## src/rtl/trail_writer.sv

```systemverilog
// -----------------------------------------------------------------------------
// trail_writer
//   Write-side stage of the frame buffer. Each frame it paints the trail block
//   of every live bike into frameRAM as packed 16-bit words, and after reset or
//   on request it sweeps the whole buffer to the background colour.
//   Word format: pixel 2k in [3:0], pixel 2k+1 in [11:8].
//
// Ports
//   Clk            system clock (frame_clk is synchronous to it)
//   Reset          asynchronous active-high reset
//   frame_clk      frame strobe; a rising edge starts one frame's trail writes
//   clear_req      single-cycle request to clear the whole buffer
//   red_x/red_y    red bike pixel position
//   blue_x/blue_y  blue bike pixel position
//   red_alive      paint red trail this frame
//   blue_alive     paint blue trail this frame
//   write_address  frameRAM word address, (x>>1) + y*H_WORDS   (registered)
//   Data_Out       frameRAM write data                         (registered)
//   WE             frameRAM write enable                       (registered)
//   busy           high whenever the writer is not idle        (registered)
//   clear_done     one-cycle pulse alongside the last clear write
// -----------------------------------------------------------------------------
module trail_writer #(
    parameter int         H_WORDS    = 320,
    parameter int         V_LINES    = 480,
    parameter int         TRAIL_W    = 2,
    parameter logic [3:0] BG_COLOR   = 4'h8,
    parameter logic [3:0] RED_COLOR  = 4'h2,
    parameter logic [3:0] BLUE_COLOR = 4'h4
) (
    input  logic        Clk,
    input  logic        Reset,
    input  logic        frame_clk,
    input  logic        clear_req,
    input  logic [9:0]  red_x,
    input  logic [9:0]  red_y,
    input  logic [9:0]  blue_x,
    input  logic [9:0]  blue_y,
    input  logic        red_alive,
    input  logic        blue_alive,
    output logic [18:0] write_address,
    output logic [15:0] Data_Out,
    output logic        WE,
    output logic        busy,
    output logic        clear_done
);

    localparam logic [17:0] CLR_LAST  = 18'(H_WORDS * V_LINES - 1);
    localparam logic [7:0]  ROW_LAST  = 8'(TRAIL_W - 1);
    localparam logic [7:0]  COL_LAST  = 8'(TRAIL_W / 2 - 1);
    localparam logic [10:0] PIX_LIMIT = 11'(2 * H_WORDS);
    localparam logic [10:0] ROW_LIMIT = 11'(V_LINES);

    typedef enum logic [1:0] {
        CLEAR   = 2'd0,
        IDLE    = 2'd1,
        WR_RED  = 2'd2,
        WR_BLUE = 2'd3
    } state_t;

    // Two pixels of the same colour packed into one frameRAM word.
    function automatic logic [15:0] pack_word(input logic [3:0] color);
        return {4'h0, color, 4'h0, color};
    endfunction

    // Row start address: row*320 as (row<<8)+(row<<6), widened to 19 bits first
    // so that no product bits are lost.
    function automatic logic [18:0] row_base(input logic [10:0] row);
        logic [18:0] row19;
        row19 = {8'h00, row};
        return (row19 << 8) + (row19 << 6);
    endfunction

    state_t      state_r, state_nx_s;
    logic [17:0] clr_cnt_r, clr_cnt_nx_s;
    logic [7:0]  row_r, row_nx_s;
    logic [7:0]  col_r, col_nx_s;
    logic        frame_clk_d_r;
    logic        edge_s;
    logic        latch_s;

    logic [9:0]  red_x_r, red_y_r, blue_x_r, blue_y_r;
    logic        blue_alive_r;

    logic [9:0]  bike_x_s, bike_y_s;
    logic [3:0]  bike_color_s;
    logic [10:0] pix_x_s;
    logic [10:0] row_s;
    logic [18:0] word_addr_s;
    logic        in_frame_s;
    logic        last_word_s;

    logic [18:0] addr_r, addr_nx_s;
    logic [15:0] data_r, data_nx_s;
    logic        we_r, we_nx_s;
    logic        busy_r, busy_nx_s;
    logic        done_r, done_nx_s;

    assign write_address = addr_r;
    assign Data_Out      = data_r;
    assign WE            = we_r;
    assign busy          = busy_r;
    assign clear_done    = done_r;

    assign edge_s = frame_clk & ~frame_clk_d_r;

    // Select the bike whose block is being painted.
    always_comb begin
        if (state_r == WR_BLUE) begin
            bike_x_s     = blue_x_r;
            bike_y_s     = blue_y_r;
            bike_color_s = BLUE_COLOR;
        end else begin
            bike_x_s     = red_x_r;
            bike_y_s     = red_y_r;
            bike_color_s = RED_COLOR;
        end
    end

    // Candidate word position inside the trail block; x is forced even so a
    // block always starts on a word boundary.
    always_comb begin
        pix_x_s     = {1'b0, bike_x_s & 10'h3FE} + {2'b00, col_r, 1'b0};
        row_s       = {1'b0, bike_y_s} + {3'b000, row_r};
        word_addr_s = row_base(row_s) + ({8'h00, pix_x_s} >> 1);
        in_frame_s  = (pix_x_s < PIX_LIMIT) && (row_s < ROW_LIMIT);
        last_word_s = (row_r == ROW_LAST) && (col_r == COL_LAST);
    end

    // Next-state and next-output logic.
    always_comb begin
        state_nx_s   = state_r;
        clr_cnt_nx_s = clr_cnt_r;
        row_nx_s     = row_r;
        col_nx_s     = col_r;
        latch_s      = 1'b0;
        we_nx_s      = 1'b0;
        addr_nx_s    = 19'd0;
        data_nx_s    = 16'h0000;
        done_nx_s    = 1'b0;

        if (clear_req) begin
            // Clear overrides everything: write address 0 right away and
            // abandon any trail block in progress.
            state_nx_s   = CLEAR;
            clr_cnt_nx_s = 18'd1;
            row_nx_s     = 8'd0;
            col_nx_s     = 8'd0;
            we_nx_s      = 1'b1;
            addr_nx_s    = 19'd0;
            data_nx_s    = pack_word(BG_COLOR);
        end else begin
            case (state_r)
                CLEAR: begin
                    we_nx_s   = 1'b1;
                    addr_nx_s = {1'b0, clr_cnt_r};
                    data_nx_s = pack_word(BG_COLOR);
                    if (clr_cnt_r == CLR_LAST) begin
                        done_nx_s    = 1'b1;
                        clr_cnt_nx_s = 18'd0;
                        state_nx_s   = IDLE;
                    end else begin
                        clr_cnt_nx_s = clr_cnt_r + 18'd1;
                    end
                end
                IDLE: begin
                    if (edge_s) begin
                        latch_s  = 1'b1;
                        row_nx_s = 8'd0;
                        col_nx_s = 8'd0;
                        if (red_alive) begin
                            state_nx_s = WR_RED;
                        end else if (blue_alive) begin
                            state_nx_s = WR_BLUE;
                        end else begin
                            state_nx_s = IDLE;
                        end
                    end else begin
                        state_nx_s = IDLE;
                    end
                end
                WR_RED, WR_BLUE: begin
                    // Clipped words still use their cycle, just without WE.
                    we_nx_s   = in_frame_s;
                    addr_nx_s = word_addr_s;
                    data_nx_s = pack_word(bike_color_s);
                    if (last_word_s) begin
                        row_nx_s = 8'd0;
                        col_nx_s = 8'd0;
                        if ((state_r == WR_RED) && blue_alive_r) begin
                            state_nx_s = WR_BLUE;
                        end else begin
                            state_nx_s = IDLE;
                        end
                    end else if (col_r == COL_LAST) begin
                        col_nx_s = 8'd0;
                        row_nx_s = row_r + 8'd1;
                    end else begin
                        col_nx_s = col_r + 8'd1;
                    end
                end
                default: begin
                    state_nx_s   = CLEAR;
                    clr_cnt_nx_s = 18'd0;
                    row_nx_s     = 8'd0;
                    col_nx_s     = 8'd0;
                end
            endcase
        end

        // busy covers both the cycle a non-idle state is entered and the
        // cycle carrying that state's final output word.
        busy_nx_s = (state_nx_s != IDLE) || (state_r != IDLE);
    end

    // State, counters and registered outputs.
    always_ff @(posedge Clk or posedge Reset) begin
        if (Reset) begin
            state_r       <= CLEAR;
            clr_cnt_r     <= 18'd0;
            row_r         <= 8'd0;
            col_r         <= 8'd0;
            frame_clk_d_r <= 1'b0;
            addr_r        <= 19'd0;
            data_r        <= 16'h0000;
            we_r          <= 1'b0;
            busy_r        <= 1'b1;
            done_r        <= 1'b0;
        end else begin
            state_r       <= state_nx_s;
            clr_cnt_r     <= clr_cnt_nx_s;
            row_r         <= row_nx_s;
            col_r         <= col_nx_s;
            frame_clk_d_r <= frame_clk;
            addr_r        <= addr_nx_s;
            data_r        <= data_nx_s;
            we_r          <= we_nx_s;
            busy_r        <= busy_nx_s;
            done_r        <= done_nx_s;
        end
    end

    // Bike positions captured at the frame edge so they hold steady while the
    // blocks are painted.
    always_ff @(posedge Clk or posedge Reset) begin
        if (Reset) begin
            red_x_r      <= 10'd0;
            red_y_r      <= 10'd0;
            blue_x_r     <= 10'd0;
            blue_y_r     <= 10'd0;
            blue_alive_r <= 1'b0;
        end else if (latch_s) begin
            red_x_r      <= red_x;
            red_y_r      <= red_y;
            blue_x_r     <= blue_x;
            blue_y_r     <= blue_y;
            blue_alive_r <= blue_alive;
        end else begin
            red_x_r      <= red_x_r;
            red_y_r      <= red_y_r;
            blue_x_r     <= blue_x_r;
            blue_y_r     <= blue_y_r;
            blue_alive_r <= blue_alive_r;
        end
    end

endmodule

```

## config.mk

```make
export PLATFORM = ihp-sg13g2
export DESIGN_NAME = trail_writer
export DESIGN_NICKNAME = d
export VERILOG_FILES = /design/src/rtl/trail_writer.sv
export SDC_FILE = /design/constraint.sdc
export NUM_CORES = 1
export LEC_CHECK = 0
export ABC_AREA = 1
export BUFFER_PORTS_ARGS = -buffer_cell sg13g2_buf_4
export CORE_MARGIN = 20
export CORE_UTILIZATION = 40
export CTS_CLUSTER_SIZE = 5
export DETAILED_ROUTE_END_ITERATION = 6
export MAX_ROUTING_LAYER = Metal4
export PLACE_DENSITY = 0.6
export SLEW_MARGIN = 20
export SYNTH_ARGS = -nofsm -noshare
export SYNTH_HDL_FRONTEND = slang
export SYNTH_SLANG_ARGS = --single-unit
```

## constraint.sdc

```tcl
create_clock -name Clk -period 5.4 [get_ports Clk]
set_input_delay 0 -clock Clk [delete_from_list [all_inputs] [get_ports Clk]]
set_output_delay 0 -clock Clk [all_outputs]
set_load 0.01 [all_outputs]
```

## ihp-sg13g2_excerpts/config.mk

```make
# Some lines of ihp-sg13g2/config.mk
# A value set with ?= is a default, which the design's own settings replace.
export DONT_USE_CELLS += \
sg13g2_lgcp_1 \
sg13g2_sighold \
sg13g2_slgcp_1 \
sg13g2_dfrbp_2
export IO_PLACER_V ?= Metal2
export IO_PLACER_H ?= Metal3
export CORE_MARGIN ?= 17.5
export PLACE_DENSITY ?= 0.65
export MIN_ROUTING_LAYER    ?= Metal2
export MAX_ROUTING_LAYER    ?= Metal5
```

## ihp-sg13g2_excerpts/tech.lef

```lef
# Some lines of ihp-sg13g2/lef/sg13g2_tech.lef
LAYER Metal2
  TYPE ROUTING ;
  DIRECTION VERTICAL ;
  PITCH 0.48 ;
  WIDTH 0.20 ;
END Metal2
LAYER Metal3
  TYPE ROUTING ;
  DIRECTION HORIZONTAL ;
  PITCH 0.42 ;
  WIDTH 0.20 ;
END Metal3
LAYER Metal4
  TYPE ROUTING ;
  DIRECTION VERTICAL ;
  PITCH 0.48 ;
  WIDTH 0.20 ;
END Metal4
LAYER Metal5
  TYPE ROUTING ;
  DIRECTION HORIZONTAL ;
  PITCH 0.42 ;
  WIDTH 0.20 ;
END Metal5
# Some lines of ihp-sg13g2/lef/sg13g2_stdcell.lef
SITE CoreSite
  CLASS CORE ;
  SIZE 0.48 BY 3.78 ;
END CoreSite
```

## ihp-sg13g2_excerpts/setRC.tcl

```tcl
# Some lines of ihp-sg13g2/setRC.tcl
# kohm/um and pF/um, for estimates until the routed wires are extracted.
set_layer_rc -layer Metal2 -resistance 2.53519E-03 -capacitance 1.69121E-04
set_layer_rc -layer Metal3 -resistance 1.54329E-03 -capacitance 1.82832E-04
set_layer_rc -layer Metal4 -resistance 6.31424E-04 -capacitance 1.66454E-04
set_layer_rc -layer Metal5 -resistance 6.84051E-04 -capacitance 8.57431E-05
set_wire_rc -signal -resistance 2.07259E-03 -capacitance 1.73072E-04
set_wire_rc -clock -resistance 2.48603E-03 -capacitance 1.44812E-04
```

## ihp-sg13g2_excerpts/cells.lib

```liberty
/* Parts of the Liberty data used for synthesis and timing (excerpt, values as in the source).
   Cells: for some kinds of gate, the type with the most instances after synthesis of run 1. Some
   cells of the worst setup path after layout of run 1 are included. Delay tables are given for some
   arcs of that path, cut to the rows and columns near its slews and loads. Where several tables fit
   an arc's edges, the slowest sets its delay; tables that set no delay on this path are left out.
   Everything else is left out. */
/* ihp-sg13g2/lib/sg13g2_stdcell_typ_1p20V_25C.lib */
library (sg13g2_stdcell_typ_1p20V_25C) {
  delay_model : table_lookup;
  capacitive_load_unit (1,pf);
  leakage_power_unit : "1pW";
  time_unit : "1ns";
  voltage_unit : "1V";
  input_threshold_pct_fall : 50;
  input_threshold_pct_rise : 50;
  nom_temperature : 25;
  nom_voltage : 1.2;
  output_threshold_pct_fall : 50;
  output_threshold_pct_rise : 50;
  slew_lower_threshold_pct_fall : 20;
  slew_lower_threshold_pct_rise : 20;
  slew_upper_threshold_pct_fall : 80;
  slew_upper_threshold_pct_rise : 80;
  operating_conditions (sg13g2_stdcell_typ_1p20V_25C) {
    process : 1;
    temperature : 25;
    voltage : 1.2;
  }
  lu_table_template (TIMING_DELAY_7x7ds1) {
    variable_1 : input_net_transition;
    variable_2 : total_output_net_capacitance;
  }
  cell (sg13g2_buf_1) {
    area : 7.2576;
    pin (X) {
      direction : "output";
      function : "A";
      timing () {
        related_pin : "A";
        timing_sense : positive_unate;
        timing_type : combinational;
        cell_fall (TIMING_DELAY_7x7ds1) {
          index_1 ("0.0186, 0.0966, 0.174");
          index_2 ("0.0234, 0.039, 0.0648");
          values ( \
            "0.107891, 0.142774, 0.200168", \
            "0.142136, 0.177085, 0.234525", \
            "0.163464, 0.198522, 0.256115" \
          );
        }
      }
    }
    pin (A) {
      direction : "input";
      capacitance : 0.00226339;
    }
  }
  cell (sg13g2_dfrbpq_1) {
    area : 48.9888;
    cell_leakage_power : 510.516;
    pin (Q) {
      direction : "output";
      function : "IQ";
      timing () {
        related_pin : "CLK";
        timing_sense : non_unate;
        timing_type : rising_edge;
        cell_rise (TIMING_DELAY_7x7ds1) {
          index_1 ("0.0186, 0.0966");
          index_2 ("0.039, 0.0648");
          values ( \
            "0.264872, 0.336742", \
            "0.303134, 0.374646" \
          );
        }
      }
    }
    pin (CLK) {
      direction : "input";
      capacitance : 0.00276968;
    }
    pin (D) {
      direction : "input";
      capacitance : 0.00141962;
    }
    pin (RESET_B) {
      direction : "input";
      capacitance : 0.00508666;
    }
    ff (IQ,IQN) {
      clear : "RESET_B'";
      clocked_on : "CLK";
      next_state : "D";
    }
  }
  cell (sg13g2_inv_1) {
    area : 5.4432;
    cell_leakage_power : 63.0032;
    pin (Y) {
      direction : "output";
      function : "!(A)";
    }
    pin (A) {
      direction : "input";
      capacitance : 0.00286745;
    }
  }
  cell (sg13g2_nand2_1) {
    area : 7.2576;
    cell_leakage_power : 81.2456;
    pin (Y) {
      direction : "output";
      function : "!(A*B)";
    }
    pin (A) {
      direction : "input";
      capacitance : 0.00288593;
    }
    pin (B) {
      direction : "input";
      capacitance : 0.00297812;
    }
  }
  cell (sg13g2_nand2_2) {
    area : 10.8864;
    pin (Y) {
      direction : "output";
      function : "!(A*B)";
      timing () {
        related_pin : "A";
        timing_sense : negative_unate;
        timing_type : combinational;
        cell_rise (TIMING_DELAY_7x7ds1) {
          index_1 ("0.0186, 0.0966, 0.174");
          index_2 ("0.001, 0.0468");
          values ( \
            "0.0204448, 0.0866931", \
            "0.0389719, 0.129352", \
            "0.0479238, 0.162963" \
          );
        }
        cell_fall (TIMING_DELAY_7x7ds1) {
          index_1 ("0.0186, 0.0966, 0.174, 0.3294, 0.6408");
          index_2 ("0.001, 0.0468");
          values ( \
            "0.027759, 0.128487", \
            "0.0486642, 0.169885", \
            "0.0604594, 0.205843", \
            "0.0763355, 0.262417", \
            "0.099341, 0.346731" \
          );
        }
      }
    }
    pin (A) {
      direction : "input";
      capacitance : 0.00559162;
    }
    pin (B) {
      direction : "input";
      capacitance : 0.00571313;
    }
  }
  cell (sg13g2_nand3_1) {
    area : 9.072;
    pin (Y) {
      direction : "output";
      function : "!(A*B*C)";
      timing () {
        related_pin : "A";
        timing_sense : negative_unate;
        timing_type : combinational;
        cell_fall (TIMING_DELAY_7x7ds1) {
          index_1 ("0.0186, 0.0966");
          index_2 ("0.001, 0.0234");
          values ( \
            "0.0439296, 0.180243", \
            "0.0694206, 0.217081" \
          );
        }
      }
    }
    pin (A) {
      direction : "input";
      capacitance : 0.00287977;
    }
    pin (B) {
      direction : "input";
      capacitance : 0.00300949;
    }
    pin (C) {
      direction : "input";
      capacitance : 0.00297917;
    }
  }
  cell (sg13g2_o21ai_1) {
    area : 9.072;
    pin (Y) {
      direction : "output";
      function : "!((A1+A2)*B1)";
      timing () {
        related_pin : "A1";
        timing_sense : negative_unate;
        timing_type : combinational;
        cell_rise (TIMING_DELAY_7x7ds1) {
          index_1 ("0.0186, 0.0966, 0.174, 0.3294");
          index_2 ("0.001, 0.0234");
          values ( \
            "0.0668415, 0.223627", \
            "0.0953483, 0.256032", \
            "0.113884, 0.283765", \
            "0.14018, 0.334521" \
          );
        }
      }
    }
    pin (A1) {
      direction : "input";
      capacitance : 0.00337155;
    }
    pin (A2) {
      direction : "input";
      capacitance : 0.0033406;
    }
    pin (B1) {
      direction : "input";
      capacitance : 0.00320963;
    }
  }
  cell (sg13g2_xnor2_1) {
    area : 14.5152;
    pin (Y) {
      direction : "output";
      function : "!(A^B)";
      timing () {
        related_pin : "B";
        timing_sense : positive_unate;
        timing_type : combinational;
        when : "A";
        cell_fall (TIMING_DELAY_7x7ds1) {
          index_1 ("0.0186, 0.0966");
          index_2 ("0.001, 0.0234");
          values ( \
            "0.0719399, 0.16319", \
            "0.103958, 0.197621" \
          );
        }
      }
    }
    pin (A) {
      direction : "input";
      capacitance : 0.00562179;
    }
    pin (B) {
      direction : "input";
      capacitance : 0.00508831;
    }
  }
}
```

# [Yosys cells after proc, flatten, opt, wreduce, memory -nomap -nowiden]
# Cells that the tools add are included.
# W data, S select, Z words.
[classes] n_lt_le_gt_ge=2 bitwise_logic=2 mux=35 reduce_logical=11 add_sub_neg=7 n_eq_ne=9
[op_table] cell="$mux W8" count=7
[op_table] cell="$mux W18" count=3
[op_table] cell="$pmux W19 S2" count=1
[op_table] cell="$pmux W8 S2" count=2
[op_table] cell="$pmux W12 S2" count=1
[op_table] cell="$mux W10" count=2
[op_table] cell="$add A19 B10 Y19" count=1
[op_table] cell="$add A19 B17 Y19" count=1
[op_table] cell="$mux W19" count=1
[op_table] cell="$add A18 B1 Y18 const B" count=1
[op_table] cell="$eq A18 B18 Y1 const B" count=1
[op_table] cell="$add A8 B1 Y8 const B" count=2
[op_table] cell="$mux W2" count=7
[op_table] cell="$mux W12" count=1
[op_table] cell="$add A10 B8 Y11" count=1
[op_table] cell="$add A10 B9 Y11" count=1
[op_table] cell="$lt A11 B10 Y1 const B" count=1
[op_table] cell="$lt A11 B9 Y1 const B" count=1
[op_table] cell="$eq A8 B1 Y1 const B" count=1
[op_table] cell="$logic_not A8 Y1" count=1
[op_table] cell="$mux W1" count=7
[op_table] cell="$pmux W2 S3" count=1
[op_table] cell="$eq A2 B2 Y1 const B" count=2
[op_table] cell="$ne A2 B1 Y1 const B" count=2
[op_table] cell="15 further kinds" count=17
[word_totals] register_bits=116 wordCells=81 input_bits=46 out_inout_bits=38

# [Logic depth before layout (Yosys ltp)]
# Gate-level depths: netlist of run 1.
[depth] word_depth=8 ltp_mapped=31 depth_no_buf=30

# [Least setup slack after synthesis of run 1]
# No wires, ideal clock.
[synth_path] path_kind="flip-flop to flip-flop" from="reg state_r[1]" to="reg addr_r[17] (netlist: write_address[17])" period_less_slack_ps=2541 slack_ps=2859 stages_incl_launch_ff=31 setup_ps=119 path_buffers=2 arrival_time_ps=2423 required_ps=5281 path_cell_list="dfrbpq_1 > buf_8 > nand2_2 > buf_4 > nand2b_1 > o21ai_1 > nor2_1 > a21oi_1 > nand2b_1 > nand2_1 > inv_1 > a21oi_1 > nand2_1 > nand3_1 > nand2_1 > nand2_1 > nand2_1 > o21ai_1 > nand2b_1 > or2_1 > nand2_1 > xnor2_1 > inv_1 > nor2_1 > nand2b_1 > nor3_1 > a221oi_1 > nand2_1 > nand2b_2 > nand3_1 > nand2_1"
[synth_via] elab_chain_len=7 elab_cells_between_ends=12 classes_between="add/sub (4); eq/ne (2); mux (4); reduce/logical (2)"
[synth_rtl] item="start: declaration" line_no="74" source="state_t state_r, state_nx_s;"
[synth_rtl] item="start signal: assignment" line_no="230" source="state_r <= state_nx_s;"
[synth_rtl] item="$eq A2 B2 Y1" line_no="109, 153"
[synth_rtl] item="$mux W10" line_no="109" source="if (state_r == WR_BLUE) begin"
[synth_rtl] item="$add A10 B8 Y11" line_no="124" source="row_s = {1'b0, bike_y_s} + {3'b000, row_r};"
[synth_rtl] item="$add A19 B17 Y19" line_no="71" source="return (row19 << 8) + (row19 << 6);"
[synth_rtl] item="$add A19 B10 Y19" line_no="125" source="word_addr_s = row_base(row_s) + ({8'h00, pix_x_s} >> 1);"
[synth_rtl] item="$pmux W19 S2 *" line_no="153" source="case (state_r)"
[synth_rtl] item="$mux W19 *" line_no="142" source="if (clear_req) begin"
[synth_rtl] item="named net addr_nx_s[17]" line_no="93" source="logic [18:0] addr_r, addr_nx_s;"
[synth_rtl] item="end signal: assignment" line_no="235" source="addr_r <= addr_nx_s;"
[synth_rtl] item="end: declaration" line_no="93"
# Mark *: on every way through the listed nets, which the timed path passes. The rest lies on a longest branch.
# A chain may end at the register's enable or synchronous reset.

# [Final worst setup path of run 1]
[layout_path] from="reg state_r[1]" to="reg addr_r[16] (netlist: write_address[16])"
# The elaborated chain is that of the path after synthesis.

# [The excerpt's cells in the synthesized netlist of run 1]
[synth_cells_by_type] lib_cell="dfrbpq_1" count=101 total_area_um2=4947.9
[synth_cells_by_type] lib_cell="inv_1" count=91 total_area_um2=495.3
[synth_cells_by_type] lib_cell="nand2_1" count=88 total_area_um2=638.7
[synth_cells_by_type] lib_cell="o21ai_1" count=59 total_area_um2=535.2
[synth_cells_by_type] lib_cell="nand3_1" count=42 total_area_um2=381.0
[synth_cells_by_type] lib_cell="buf_1" count=27 total_area_um2=196.0
[synth_cells_by_type] lib_cell="xnor2_1" count=21 total_area_um2=304.8
[synth_cells_by_type] lib_cell="nand2_2" count=11 total_area_um2=119.8
[synth_cells_by_type] lib_cell="other types (21)" count=240 total_area_um2=2518.4
[synth_cells_by_type] lib_cell="total" count=680 total_area_um2=10137.1

# [Slew, load and delay along the final worst setup path of run 1]
# Extracted parasitics: loads include the wires, and delays are computed at the effective capacitance, not at the whole load.
[layout_path_start] path_kind="flip-flop to flip-flop" launch_clock_arrival_ns=0.2960
[layout_arcs] lib_cell="dfrbpq_1" arc="CLK->Q" edge_in_out="rise->rise" wire_delay_in_ns=0.0000 input_transition_ns=0.0295 load_cap_pF=0.0461 arc_delay_ns=0.2897
[layout_arcs] lib_cell="nand2_2" arc="B->Y" edge_in_out="rise->fall" wire_delay_in_ns=0.0003 input_transition_ns=0.1914 load_cap_pF=0.0223 arc_delay_ns=0.1349
[layout_arcs] lib_cell="buf_1" arc="A->X" edge_in_out="fall->fall" wire_delay_in_ns=0.0004 input_transition_ns=0.0946 load_cap_pF=0.0328 arc_delay_ns=0.1619
[layout_arcs] lib_cell="nand2_2" arc="A->Y" edge_in_out="fall->rise" wire_delay_in_ns=0.0007 input_transition_ns=0.1074 load_cap_pF=0.0093 arc_delay_ns=0.0571
[layout_arcs] lib_cell="nand3_1" arc="B->Y" edge_in_out="rise->fall" wire_delay_in_ns=0.0001 input_transition_ns=0.0442 load_cap_pF=0.0181 arc_delay_ns=0.1672
[layout_arcs] lib_cell="o21ai_1" arc="A1->Y" edge_in_out="fall->rise" wire_delay_in_ns=0.0002 input_transition_ns=0.1712 load_cap_pF=0.0146 arc_delay_ns=0.2162
[layout_arcs] lib_cell="nand2_2" arc="A->Y" edge_in_out="rise->fall" wire_delay_in_ns=0.0001 input_transition_ns=0.1813 load_cap_pF=0.0062 arc_delay_ns=0.0778
[layout_arcs] lib_cell="nand2_2" arc="A->Y" edge_in_out="fall->rise" wire_delay_in_ns=0.0000 input_transition_ns=0.0564 load_cap_pF=0.0139 arc_delay_ns=0.0512
[layout_arcs] lib_cell="nand2_2" arc="A->Y" edge_in_out="rise->fall" wire_delay_in_ns=0.0001 input_transition_ns=0.0466 load_cap_pF=0.0109 arc_delay_ns=0.0585
[layout_arcs] lib_cell="nand3_1" arc="A->Y" edge_in_out="fall->rise" wire_delay_in_ns=0.0001 input_transition_ns=0.0578 load_cap_pF=0.0085 arc_delay_ns=0.0620
[layout_arcs] lib_cell="nand3_1" arc="A->Y" edge_in_out="rise->fall" wire_delay_in_ns=0.0001 input_transition_ns=0.0637 load_cap_pF=0.0102 arc_delay_ns=0.1172
[layout_arcs] lib_cell="nand3_1" arc="A->Y" edge_in_out="fall->rise" wire_delay_in_ns=0.0001 input_transition_ns=0.1109 load_cap_pF=0.0076 arc_delay_ns=0.0770
[layout_arcs] lib_cell="[5 not listed]"
[layout_arcs] lib_cell="xnor2_1" arc="B->Y" edge_in_out="fall->fall" wire_delay_in_ns=0.0001 input_transition_ns=0.0855 load_cap_pF=0.0109 arc_delay_ns=0.1408
[layout_arcs] lib_cell="o21ai_1" arc="A1->Y" edge_in_out="fall->rise" wire_delay_in_ns=0.0001 input_transition_ns=0.0872 load_cap_pF=0.0137 arc_delay_ns=0.1827
[layout_arcs] lib_cell="nand2_2" arc="A->Y" edge_in_out="rise->fall" wire_delay_in_ns=0.0001 input_transition_ns=0.1742 load_cap_pF=0.0122 arc_delay_ns=0.0960
[layout_arcs] lib_cell="nand3_1" arc="A->Y" edge_in_out="fall->rise" wire_delay_in_ns=0.0001 input_transition_ns=0.0707 load_cap_pF=0.0096 arc_delay_ns=0.0708
[layout_arcs] lib_cell="nand3_1" arc="A->Y" edge_in_out="rise->fall" wire_delay_in_ns=0.0001 input_transition_ns=0.0656 load_cap_pF=0.0069 arc_delay_ns=0.0970
[layout_arcs] lib_cell="nand2_1" arc="A->Y" edge_in_out="fall->rise" wire_delay_in_ns=0.0000 input_transition_ns=0.0843 load_cap_pF=0.0099 arc_delay_ns=0.0732
[layout_arcs] lib_cell="nand2_2" arc="A->Y" edge_in_out="rise->fall" wire_delay_in_ns=0.0002 input_transition_ns=0.0602 load_cap_pF=0.0098 arc_delay_ns=0.0602
[layout_arcs] lib_cell="nand2_1" arc="A->Y" edge_in_out="fall->rise" wire_delay_in_ns=0.0001 input_transition_ns=0.0465 load_cap_pF=0.0084 arc_delay_ns=0.0540
[layout_arcs] lib_cell="nand2_1" arc="A->Y" edge_in_out="rise->fall" wire_delay_in_ns=0.0001 input_transition_ns=0.0491 load_cap_pF=0.0041 arc_delay_ns=0.0533
[layout_arcs] lib_cell="nand2_1" arc="A->Y" edge_in_out="fall->rise" wire_delay_in_ns=0.0000 input_transition_ns=0.0401 load_cap_pF=0.0036 arc_delay_ns=0.0365
[layout_arcs] lib_cell="nand3_1" arc="A->Y" edge_in_out="rise->fall" wire_delay_in_ns=0.0000 input_transition_ns=0.0346 load_cap_pF=0.0074 arc_delay_ns=0.0886
[layout_arcs] lib_cell="nand2_1" arc="A->Y" edge_in_out="fall->rise" wire_delay_in_ns=0.0001 input_transition_ns=0.0928 load_cap_pF=0.0033 arc_delay_ns=0.0513
[layout_capture] arrival_time_ns=3.3700 required_ns=5.5805 slack_ns=2.2106

==> impl_metrics.env, run 1 <==
export IMPL_status="finished, violations left"
export IMPL_violations="max-fanout violations"
export IMPL_fp_dieH_um=199.2
export IMPL_cts_tree="built"
export IMPL_taps=0
export IMPL_grt_overflow=0
export IMPL_synth_distinct_cells=29
export IMPL_netlist_area_sq_um=10140
export IMPL_cpMostUsedCell="nand2_2"
export IMPL_drv_slew=0
export IMPL_setup_tns_ps=0
export IMPL_cp_max_fo=7
export IMPL_drcViolationCount=0
export IMPL_postCtsResizedCells=0
export IMPL_cap_violations=0
export IMPL_yosys_warnings=1
export IMPL_avgSynthCellArea_sq_um=14.91
export IMPL_worst_setup_path_start_kind="register"
export IMPL_fmax_mhz=313.5
export IMPL_cts_root_buffer="buf_8"
export IMPL_vdd_drop_max_v=0.002938
export IMPL_p_leak_nw=833.3
export IMPL_yosysTopAreaCell="dfrbpq_1"
export IMPL_synth_area_leaders="dfrbpq_1, nand2_1, mux2_1"
export IMPL_die_area_sq_um=39680
export IMPL_finalSetupViolations=0
export IMPL_n_antenna_cell=0
export IMPL_drv_fanout=1
export IMPL_antenna_found_initial=0
export IMPL_hold_ws_ps=122.2
export IMPL_hold_viol=0
export IMPL_htreeDepth=4
export IMPL_grt_max_degree=17
export IMPL_period_minus_slack_ps=3189
export IMPL_place_congestion=0.6876
export IMPL_cp_slowest_cell="dfrbpq_1"
export IMPL_dp_hpwl_um=14490
export IMPL_vias_per_cell=5.628
export IMPL_ctsHoldBuffers=42
export IMPL_num_rows=41
export IMPL_start_util_pct=41.17
export IMPL_hp_class="input port to async pin"
export IMPL_clock_skew_ps=3.923
export IMPL_clkLatencyLatePin_ps=300
export IMPL_worstPathArrival_ps=3370
export IMPL_vias=4699
export IMPL_ys_ff_latch=101
export IMPL_routed_wl_um=18280
export IMPL_drtPass1Iterations=4
export IMPL_portBuffers=71
export IMPL_synth_commonest_cells="dfrbpq_1, inv_1, nand2_1"
export IMPL_grt_use_total_pct=8.805
export IMPL_core_sq_um=24620
export IMPL_synth_top_cell_area_share_pct=48.81
export IMPL_area_growth_synth_to_final_pct=25.49
export IMPL_worstSetupPathType="register to register"
export IMPL_cellPowerDensity_nw_per_um2=143.5
export IMPL_period_share_pct=59.06
export IMPL_die_w_um=199.2
export IMPL_wl_per_cell_um=21.89
export IMPL_cpPeakStageDelay_ps=290
export IMPL_syn_inst=680
export IMPL_drive_gt1_share_pct=11.98
export IMPL_clk_pin_slew_ps=30
export IMPL_grt_pass1_wl_um=29130
export IMPL_io_pins=84
export IMPL_cts_setup_buffers=0
export IMPL_synth_ff_type="dfrbpq_1"
export IMPL_grt_pass1_vias=4927
export IMPL_fin_util_pct=51.66
export IMPL_cp_required_ps=5580
export IMPL_final_nets=872
export IMPL_tightest_slew_ps=385.5
export IMPL_rsz0062_at_grt="no"
export IMPL_slew_headroom_pct=84.62
export IMPL_antenna_left=0
export IMPL_cts_sinks=101
export IMPL_cp_end_kind="register"
export IMPL_dr_first_iter_drc_count=235
export IMPL_yosysMostFrequentCell="dfrbpq_1"
export IMPL_synth_seq_area_share_pct=48.81
export IMPL_fillers=1381
export IMPL_cts_inserted_buffers=17
export IMPL_cts_buffer_depth=2
==> routing by layer <==
metal,routed length (um),track usage [%],vias to the layer above,share of wire [%]
Metal5,0,-,-,0
Metal4,325,0.1806,0,1.8
Metal3,8963,11.17,58,49
Metal2,8991,14.38,2064,49
Metal1,-,-,2577,-
==> placed cells by master (no fill, tap or decap), types with 21 or more instances in the layout <==
cell and count:
nand2_1 88, nor2_1 65, a21oi_1 46, dfrbpq_1 101, o21ai_1 59, dlygate4sd3_1 42
xnor2_1 21, nand3_1 42, nand2b_1 22, buf_4 71, mux2_1 33, inv_1 102
buf_1 37
==> path summary, 6_finish.rpt <==
| kind | slack (ps) | cells past startpoint | end | startpoint |
|---|---|---|---|---|
| setup reg to reg | 2210 | 28 | write_address[16] | state_r[1] |
| hold / removal | 120 | 3 | write_address[1] | Reset |
| max in group asynchronous | 4310 | 7 | blue_y_r[6] | Reset |
| hold reg to reg | 290 | 2 | red_x_r[8] | red_x_r[8] |
| min in group Clk | 170 | 2 | frame_clk_d_r | frame_clk |
| setup / recovery | 2210 | 28 | write_address[16] | state_r[1] |
==> logic make-up (layout without fill, tap and decap cells) <==
| group | Yosys count | after routing | share of synthesized area [%] |
|---|---|---|---|
| AOI/OAI and AO/OA | 112 | 112 | 10.35 |
| xor gates and xnor gates | 29 | 29 | 4.152 |
| buffers and inverters | 123 | 269 | 7.607 |
| DFF | 101 | 101 | 48.81 |
| muxes | 33 | 33 | 5.907 |
| other | 1 | 10 | 0.07159 |
| and+or+nand+nor | 281 | 281 | 23.11 |
==> stage by stage <==
stage | instances | power [W] | area (sq um) | setup slack [ps]
final | 835 | 0.001825 | 12720 | 2211
after global routing | 835 | 0.001881 | 12720 | 1790
after CTS | 835 | 0.001840 | 12720 | 2178
after detailed placement | 765 | 0.001139 | 11230 | 2184
after global placement | 765 | 0.001137 | 11230 | 2265
after floorplan | 689 | 0.001106 | 10200 | 2859
==> layout make-up <==
cell class                      count  area, sq um  share of cell area [%]
Inverter                           91        495.3                   3.894
Clock buffer                       17        749.3                   5.891
Sequential cell                   101         4948                   38.90
Multi-Input combinational cell    455         4411                   34.67
Clock inverter                     11        59.88                  0.4707
Timing Repair Buffer              150         1985                   15.60
Tie cell                           10        72.58                  0.5705
==> critical path, delay by kind of cell, from the launching register on <==
kind	cells	cell delay, ps
buf+inv	1	160
compound gates	2	400
flops	1	290
xor+xnor	3	410
simple gates	22	1810
==> sequential cells by signal, summed over array words and instances (netlist names) <==
register       count
row_r              8
state_r            2
blue_y_r          10
blue_x_r           9
red_x_r            9
WE                 1
clr_cnt_r         18
red_y_r           10
frame_clk_d_r      1
col_r              8
busy               1
blue_alive_r       1
Data_Out           3
clear_done         1
write_address     19
==> report_power, final <==
part / internal (W) / switching [W]
combinational: 0.0000612 / 0.0000571
clock: 0.000450 / 0.000226
sequential: 0.00102 / 0.00000579
Power figures use the tool's default switching activity.
==> run 2: changes to the inputs <==
- clock period: 5.4 -> 3 ns (I/O delays scaled with it)
==> run 2 against run 1 <==
Worst hold slack got worse by 89 ps. Routed wire length is 5.2% higher. Power is 81% higher. Maximum frequency up 15%. Via count grew 4.0%. Critical endpoint is now write_address[17]. Highest routed layer unchanged. First-iteration DRC count up 2.1%. Critical path type unchanged. Cell area grew 3.2%. The run still ends with max-fanout violations unresolved.
==> impl_metrics.env, run 2 (synthesized netlist as in run 1, its figures left out) <==
export IMPL_status="finished, violations left"
export IMPL_violations="max-fanout violations"
export IMPL_final_common_cell="inv_1"
export IMPL_worstSetupPathType="register to register"
export IMPL_cts_inserted_buffers=17
export IMPL_routed_wl_um=19230
export IMPL_io_pins=84
export IMPL_start_util_pct=41.17
export IMPL_cts_root_buffer="buf_8"
export IMPL_largest_register_ffs=19
export IMPL_cts_sinks=101
export IMPL_die_area_sq_um=39680
export IMPL_startpoint="state_r[0]"
export IMPL_final_nets=916
export IMPL_p_sw_share_pct=16.10
export IMPL_wl_per_cell_um=21.87
export IMPL_seq_power_share_pct=56.2
export IMPL_power_clock_fraction_pct=37.0
export IMPL_reg2reg_from="state_r[0]"
export IMPL_hold_start="red_alive"
export IMPL_clk_pin_slew_ps=30
export IMPL_p_comb_share_pct=6.8
export IMPL_dp_hpwl_um=15010
export IMPL_drtPass1Iterations=4
export IMPL_hold_viol=0
export IMPL_cp_end_kind="register"
export IMPL_grt_use_total_pct=9.076
export IMPL_dr_first_iter_drc_count=240
export IMPL_cpPeakStageDelay_ps=200
export IMPL_cellPowerDensity_nw_per_um2=251.4
export IMPL_vdd_drop_max_v=0.004975
export IMPL_slew_headroom_pct=84.12
export IMPL_rsz0062_at_grt="yes"
export IMPL_cap_violations=0
export IMPL_die_w_um=199.2
export IMPL_hp_class="input port to register"
export IMPL_grt_overflow=0
export IMPL_num_rows=41
export IMPL_n_antenna_cell=0
export IMPL_htreeDepth=4
export IMPL_drive_gt1_share_pct=13.99
export IMPL_final_cell_mix="inv_1, dfrbpq_1, nand2_1"
export IMPL_drv_slew=0
export IMPL_finalSetupViolations=0
export IMPL_clock_skew_ps=5.870
export IMPL_p_switching_w=0.0005312
export IMPL_clkLatencyLatePin_ps=300
export IMPL_core_sq_um=24620
export IMPL_grt_max_degree=17
export IMPL_place_congestion=0.6867
export IMPL_fillers=1353
export IMPL_period_share_pct=92.74
export IMPL_final_cell_area_sq_um=13130
export IMPL_vias_per_cell=5.560
export IMPL_p_leak_nw=814.5
export IMPL_drv_fanout=1
export IMPL_internal_power_w=0.002768
export IMPL_cp_max_fo=6
export IMPL_area_growth_synth_to_final_pct=29.48
export IMPL_grt_pass1_wl_um=30410
export IMPL_cts_buffer_depth=2
export IMPL_cts_tree="built"
export IMPL_period_minus_slack_ps=2782
export IMPL_vias=4887
export IMPL_setup_tns_ps=0
export IMPL_antenna_left=0
export IMPL_antenna_found_initial=0
export IMPL_tightest_slew_ps=398.3
export IMPL_portBuffers=71
export IMPL_fmax_mhz=359.4
export IMPL_cp_slowest_cell="dfrbpq_2"
export IMPL_cp_required_ps=3180
export IMPL_cpMostUsedCell="nand2_2"
export IMPL_place_area_sq_um=11310
export IMPL_worst_setup_path_start_kind="register"
export IMPL_grt_pass1_vias=5033
export IMPL_worstPathArrival_ps=2960
export IMPL_drcViolationCount=0
export IMPL_fp_dieH_um=199.2
export IMPL_taps=0
==> run 2: cell count changes in the layout (fill, tap and decap cells not counted), sizes merged <==
cell         change
buf             +45
dlygate4sd3      -1
==> run 2: worst paths after layout <==
check	endpoint	slack, ps	cells past startpoint
max reg2reg	write_address[17]	220	27
max	write_address[17]	220	27
min reg2reg	red_x_r[9]	290	2
max in group asynchronous	blue_y_r[8]	2220	5
min in group asynchronous	write_address[2]	60	2
min	state_r[1]	30	5
==> run 2: routing by layer <==
layer | routed length [um] | vias up | track usage (%)
Metal1 | - | 2665 | -
Metal2 | 9729 | 2156 | 15.21
Metal3 | 9165 | 66 | 11.25
Metal4 | 334 | 0 | 0.1354
Metal5 | 0 | - | -
==> run 2: what timing repair did <==
action / in CTS / in global routing
resized for setup: 0 / 21
endpoints found under the setup margin: 0 / 7
hold endpoints to repair: 41 / 0
hold buffers: 41 / 0
setup buffers: 0 / 36
==> run 2: area by class of cell <==
class / count / area (sq um) / area share (%)
Timing Repair Buffer: 194 / 2319 / 17.67
Clock buffer: 17 / 749.3 / 5.709
Inverter: 91 / 495.3 / 3.774
Tie cell: 10 / 72.58 / 0.5529
Clock inverter: 11 / 59.88 / 0.4562
Multi-Input combinational cell: 455 / 4480 / 34.13
Sequential cell: 101 / 4950 / 37.71
==> run 2: critical path, delay by kind of cell, from the launching register on <==
| family | cells | cell delay, ps |
|---|---|---|
| buffers and inverters | 1 | 100 |
| XOR/XNOR | 3 | 400 |
| flip-flops | 1 | 200 |
| AO/OA/AOI/OAI | 2 | 290 |
| AND/OR/NAND/NOR | 21 | 1670 |
==> run 2: power by group through the flow <==
stage          sequential (W)  combinational (W)  clock [W]
6_report              0.00186           0.000224    0.00122
5_1_grt               0.00186           0.000249    0.00130
4_1_cts               0.00186           0.000215    0.00125
3_5_place_dp          0.00187           0.000181          0
3_3_place_gp          0.00187           0.000176          0
2_1_floorplan         0.00187           0.000117          0
==> run 2: through the flow <==
stage | total power, W | worst slack (ps) | utilization [%] | hold slack (ps) | cells
global placement | 0.002048 | 212.1 | 45.93 | 95.45 | 774
finish | 0.003300 | 217.8 | 53.30 | 32.73 | 879
floorplan | 0.001992 | 458.6 | - | 32.23 | 689
detailed placement | 0.002053 | 123.4 | 45.93 | 96.56 | 774
global route | 0.003401 | -47.90 | 53.30 | 34.35 | 879
CTS | 0.003317 | 112.1 | 51.93 | 25.86 | 843
==> run 3: changes to the inputs <==
- clock period: 3 -> 2.8 ns (I/O delays scaled with it)
==> run 3 against run 2 <==
The flow finishes with violations (max-fanout violations, negative setup slack). Non-clock buffer count fell by 15. Final cell count shrank 1.7%. Worst hold slack worse by 19 ps. Flip-flop and latch count is the same. Largest cell class unchanged. Highest routed layer unchanged.
==> impl_metrics.env, run 3 (synthesized netlist as in run 1, its figures left out) <==
export IMPL_internal_power_w=0.002965
export IMPL_grt_max_degree=17
export IMPL_finalSetupViolations=4
export IMPL_place_congestion=0.6870
export IMPL_status="finished, violations left"
export IMPL_total_power_w=0.003543
export IMPL_power_clock_fraction_pct=37.1
export IMPL_slew_headroom_pct=85.84
export IMPL_drive_gt1_share_pct=13.54
export IMPL_fp_dieH_um=199.2
export IMPL_num_rows=41
export IMPL_largest_register_ffs=19
export IMPL_cp_required_ps=2980
export IMPL_reg2reg_from="state_r[1]"
export IMPL_cp_max_fo=7
export IMPL_worstReg2RegEnd="write_address[17]"
export IMPL_reg2reg_depth=31
export IMPL_final_cell_area_sq_um=13000
export IMPL_drv_slew=0
export IMPL_worstPathArrival_ps=3030
export IMPL_grt_overflow=0
export IMPL_wl_metal2_um=9481
export IMPL_fin_util_pct=52.78
export IMPL_vias=4930
export IMPL_cpPeakStageDelay_ps=200
export IMPL_p_switching_w=0.0005772
export IMPL_htreeDepth=4
export IMPL_final_cells=864
export IMPL_wl_per_cell_um=22.63
export IMPL_antenna_left=0
export IMPL_worstSetupPathType="register to register"
export IMPL_cts_sinks=101
export IMPL_antenna_found_initial=0
export IMPL_hold_viol=0
export IMPL_cpMostUsedCell="nand2_2"
export IMPL_grt_use_total_pct=9.193
export IMPL_period_share_pct=101.8
export IMPL_fillers=1383
export IMPL_cp_slowest_cell="o21ai_1"
export IMPL_highest_layer="Metal4"
export IMPL_worst_setup_path_start_kind="register"
export IMPL_p_sw_share_pct=16.29
export IMPL_n_antenna_cell=0
export IMPL_dp_hpwl_um=15220
export IMPL_rsz0062_at_grt="yes"
export IMPL_cts_buffer_depth=2
export IMPL_start_util_pct=41.17
export IMPL_clkLatencyLatePin_ps=290
export IMPL_drv_fanout=1
export IMPL_portBuffers=71
export IMPL_dr_first_iter_drc_count=254
export IMPL_setup_tns_ps=-125.0
export IMPL_p_comb_share_pct=6.8
export IMPL_die_w_um=199.2
export IMPL_grt_pass1_wl_um=30820
export IMPL_cts_root_buffer="buf_8"
export IMPL_final_common_cell="inv_1"
export IMPL_clock_skew_ps=3.750
export IMPL_final_nets=901
export IMPL_worst_slack_ps=-49.36
export IMPL_period_minus_slack_ps=2849
export IMPL_drtPass1Iterations=4
export IMPL_area_growth_synth_to_final_pct=28.21
export IMPL_seq_power_share_pct=56.1
export IMPL_route_metal3_wl_um=9449
export IMPL_fmax_mhz=351.0
export IMPL_cts_tree="built"
export IMPL_clk_pin_slew_ps=30
export IMPL_dp_cells=780
export IMPL_taps=0
export IMPL_rrSetupSlack_ps=-50
export IMPL_cellPowerDensity_nw_per_um2=272.6
export IMPL_grt_pass1_vias=5108
export IMPL_vdd_drop_max_v=0.009772
export IMPL_drcViolationCount=0
export IMPL_cp_end_kind="register"
export IMPL_io_pins=84
export IMPL_tightest_slew_ps=355.0
export IMPL_cts_inserted_buffers=17
export IMPL_p_leak_nw=816.5
export IMPL_hp_class="input port to async pin"
export IMPL_vias_per_cell=5.706
export IMPL_core_sq_um=24620
export IMPL_die_area_sq_um=39680
export IMPL_cap_violations=0
export IMPL_dr_wl_metal4_um=625
export IMPL_place_area_sq_um=11350
export IMPL_violations="max-fanout violations, negative setup slack"
export IMPL_routed_wl_um=19560
export IMPL_final_cell_mix="inv_1, dfrbpq_1, nand2_1"
## run 3: cell types whose count changed in the layout (fill, tap and decap cells not counted), sizes merged
cell | previous run | this run
buf | 170 | 155
## run 3: worst max path at each step
| stage | startpoint | to | slack, ps | cells after the start |
|---|---|---|---|---|
| 6_report | state_r[1] | write_address[17] | -50 | 31 |
| 5_1_grt | state_r[1] | write_address[17] | -290 | 31 |
| 4_1_cts | state_r[0] | write_address[15] | 7 | 26 |
| 3_5_place_dp | state_r[0] | write_address[15] | -4 | 26 |
| 3_3_place_gp | state_r[0] | write_address[15] | 50 | 26 |
| 2_1_floorplan | state_r[1] | write_address[17] | 260 | 30 |
## run 3: area by class of cell
class | count | area (sq um) | share of cell area, %
Clock buffer | 17 | 749.3 | 5.766
Clock inverter | 11 | 59.88 | 0.4607
Inverter | 91 | 495.3 | 3.811
Multi-Input combinational cell | 455 | 4462 | 34.33
Sequential cell | 101 | 4950 | 38.08
Tie cell | 10 | 72.58 | 0.5584
Timing Repair Buffer | 179 | 2208 | 16.99
## run 3: layer usage
layer	up-vias	GRT usage, %
Metal3	93	11.56
Metal1	2633	-
Metal5	-	-
Metal2	2204	15.21
Metal4	0	0.1129
## run 3: per-stage QoR
| stage | setup WS, ps | hold WS [ps] |
|---|---|---|
| floorplan | 258.6 | 32.23 |
| global placement | 52.07 | 95.25 |
| detailed placement | -4.339 | 96.38 |
| CTS | 7.479 | 1.747 |
| global route | -289.8 | 10.58 |
| finish | -49.36 | 13.67 |
## run 3: critical path: cells and delay by family (launching register included)
family                 cells  cell delay [ps]
and+or+nand+nor           26             1990
AOI/OAI and AO/OA          3              370
buffers and inverters      2              180
DFF                        1              190
## run 3: power groups by stage
stage               combinational [W]  sequential, W  clock [W]
global route                 0.000266        0.00199    0.00139
global placement             0.000190        0.00201          0
CTS                          0.000231        0.00199    0.00134
finish                       0.000241        0.00199    0.00131
detailed placement           0.000195        0.00201          0
floorplan                    0.000125        0.00201          0
## run 3: timing repair
item                       4_1_cts  5_1_grt
setup endpoints to repair        0        7
hold endpoints to repair        41        0
setup buffers                    0       15
hold buffers                    41        0
gates resized for setup          0       14
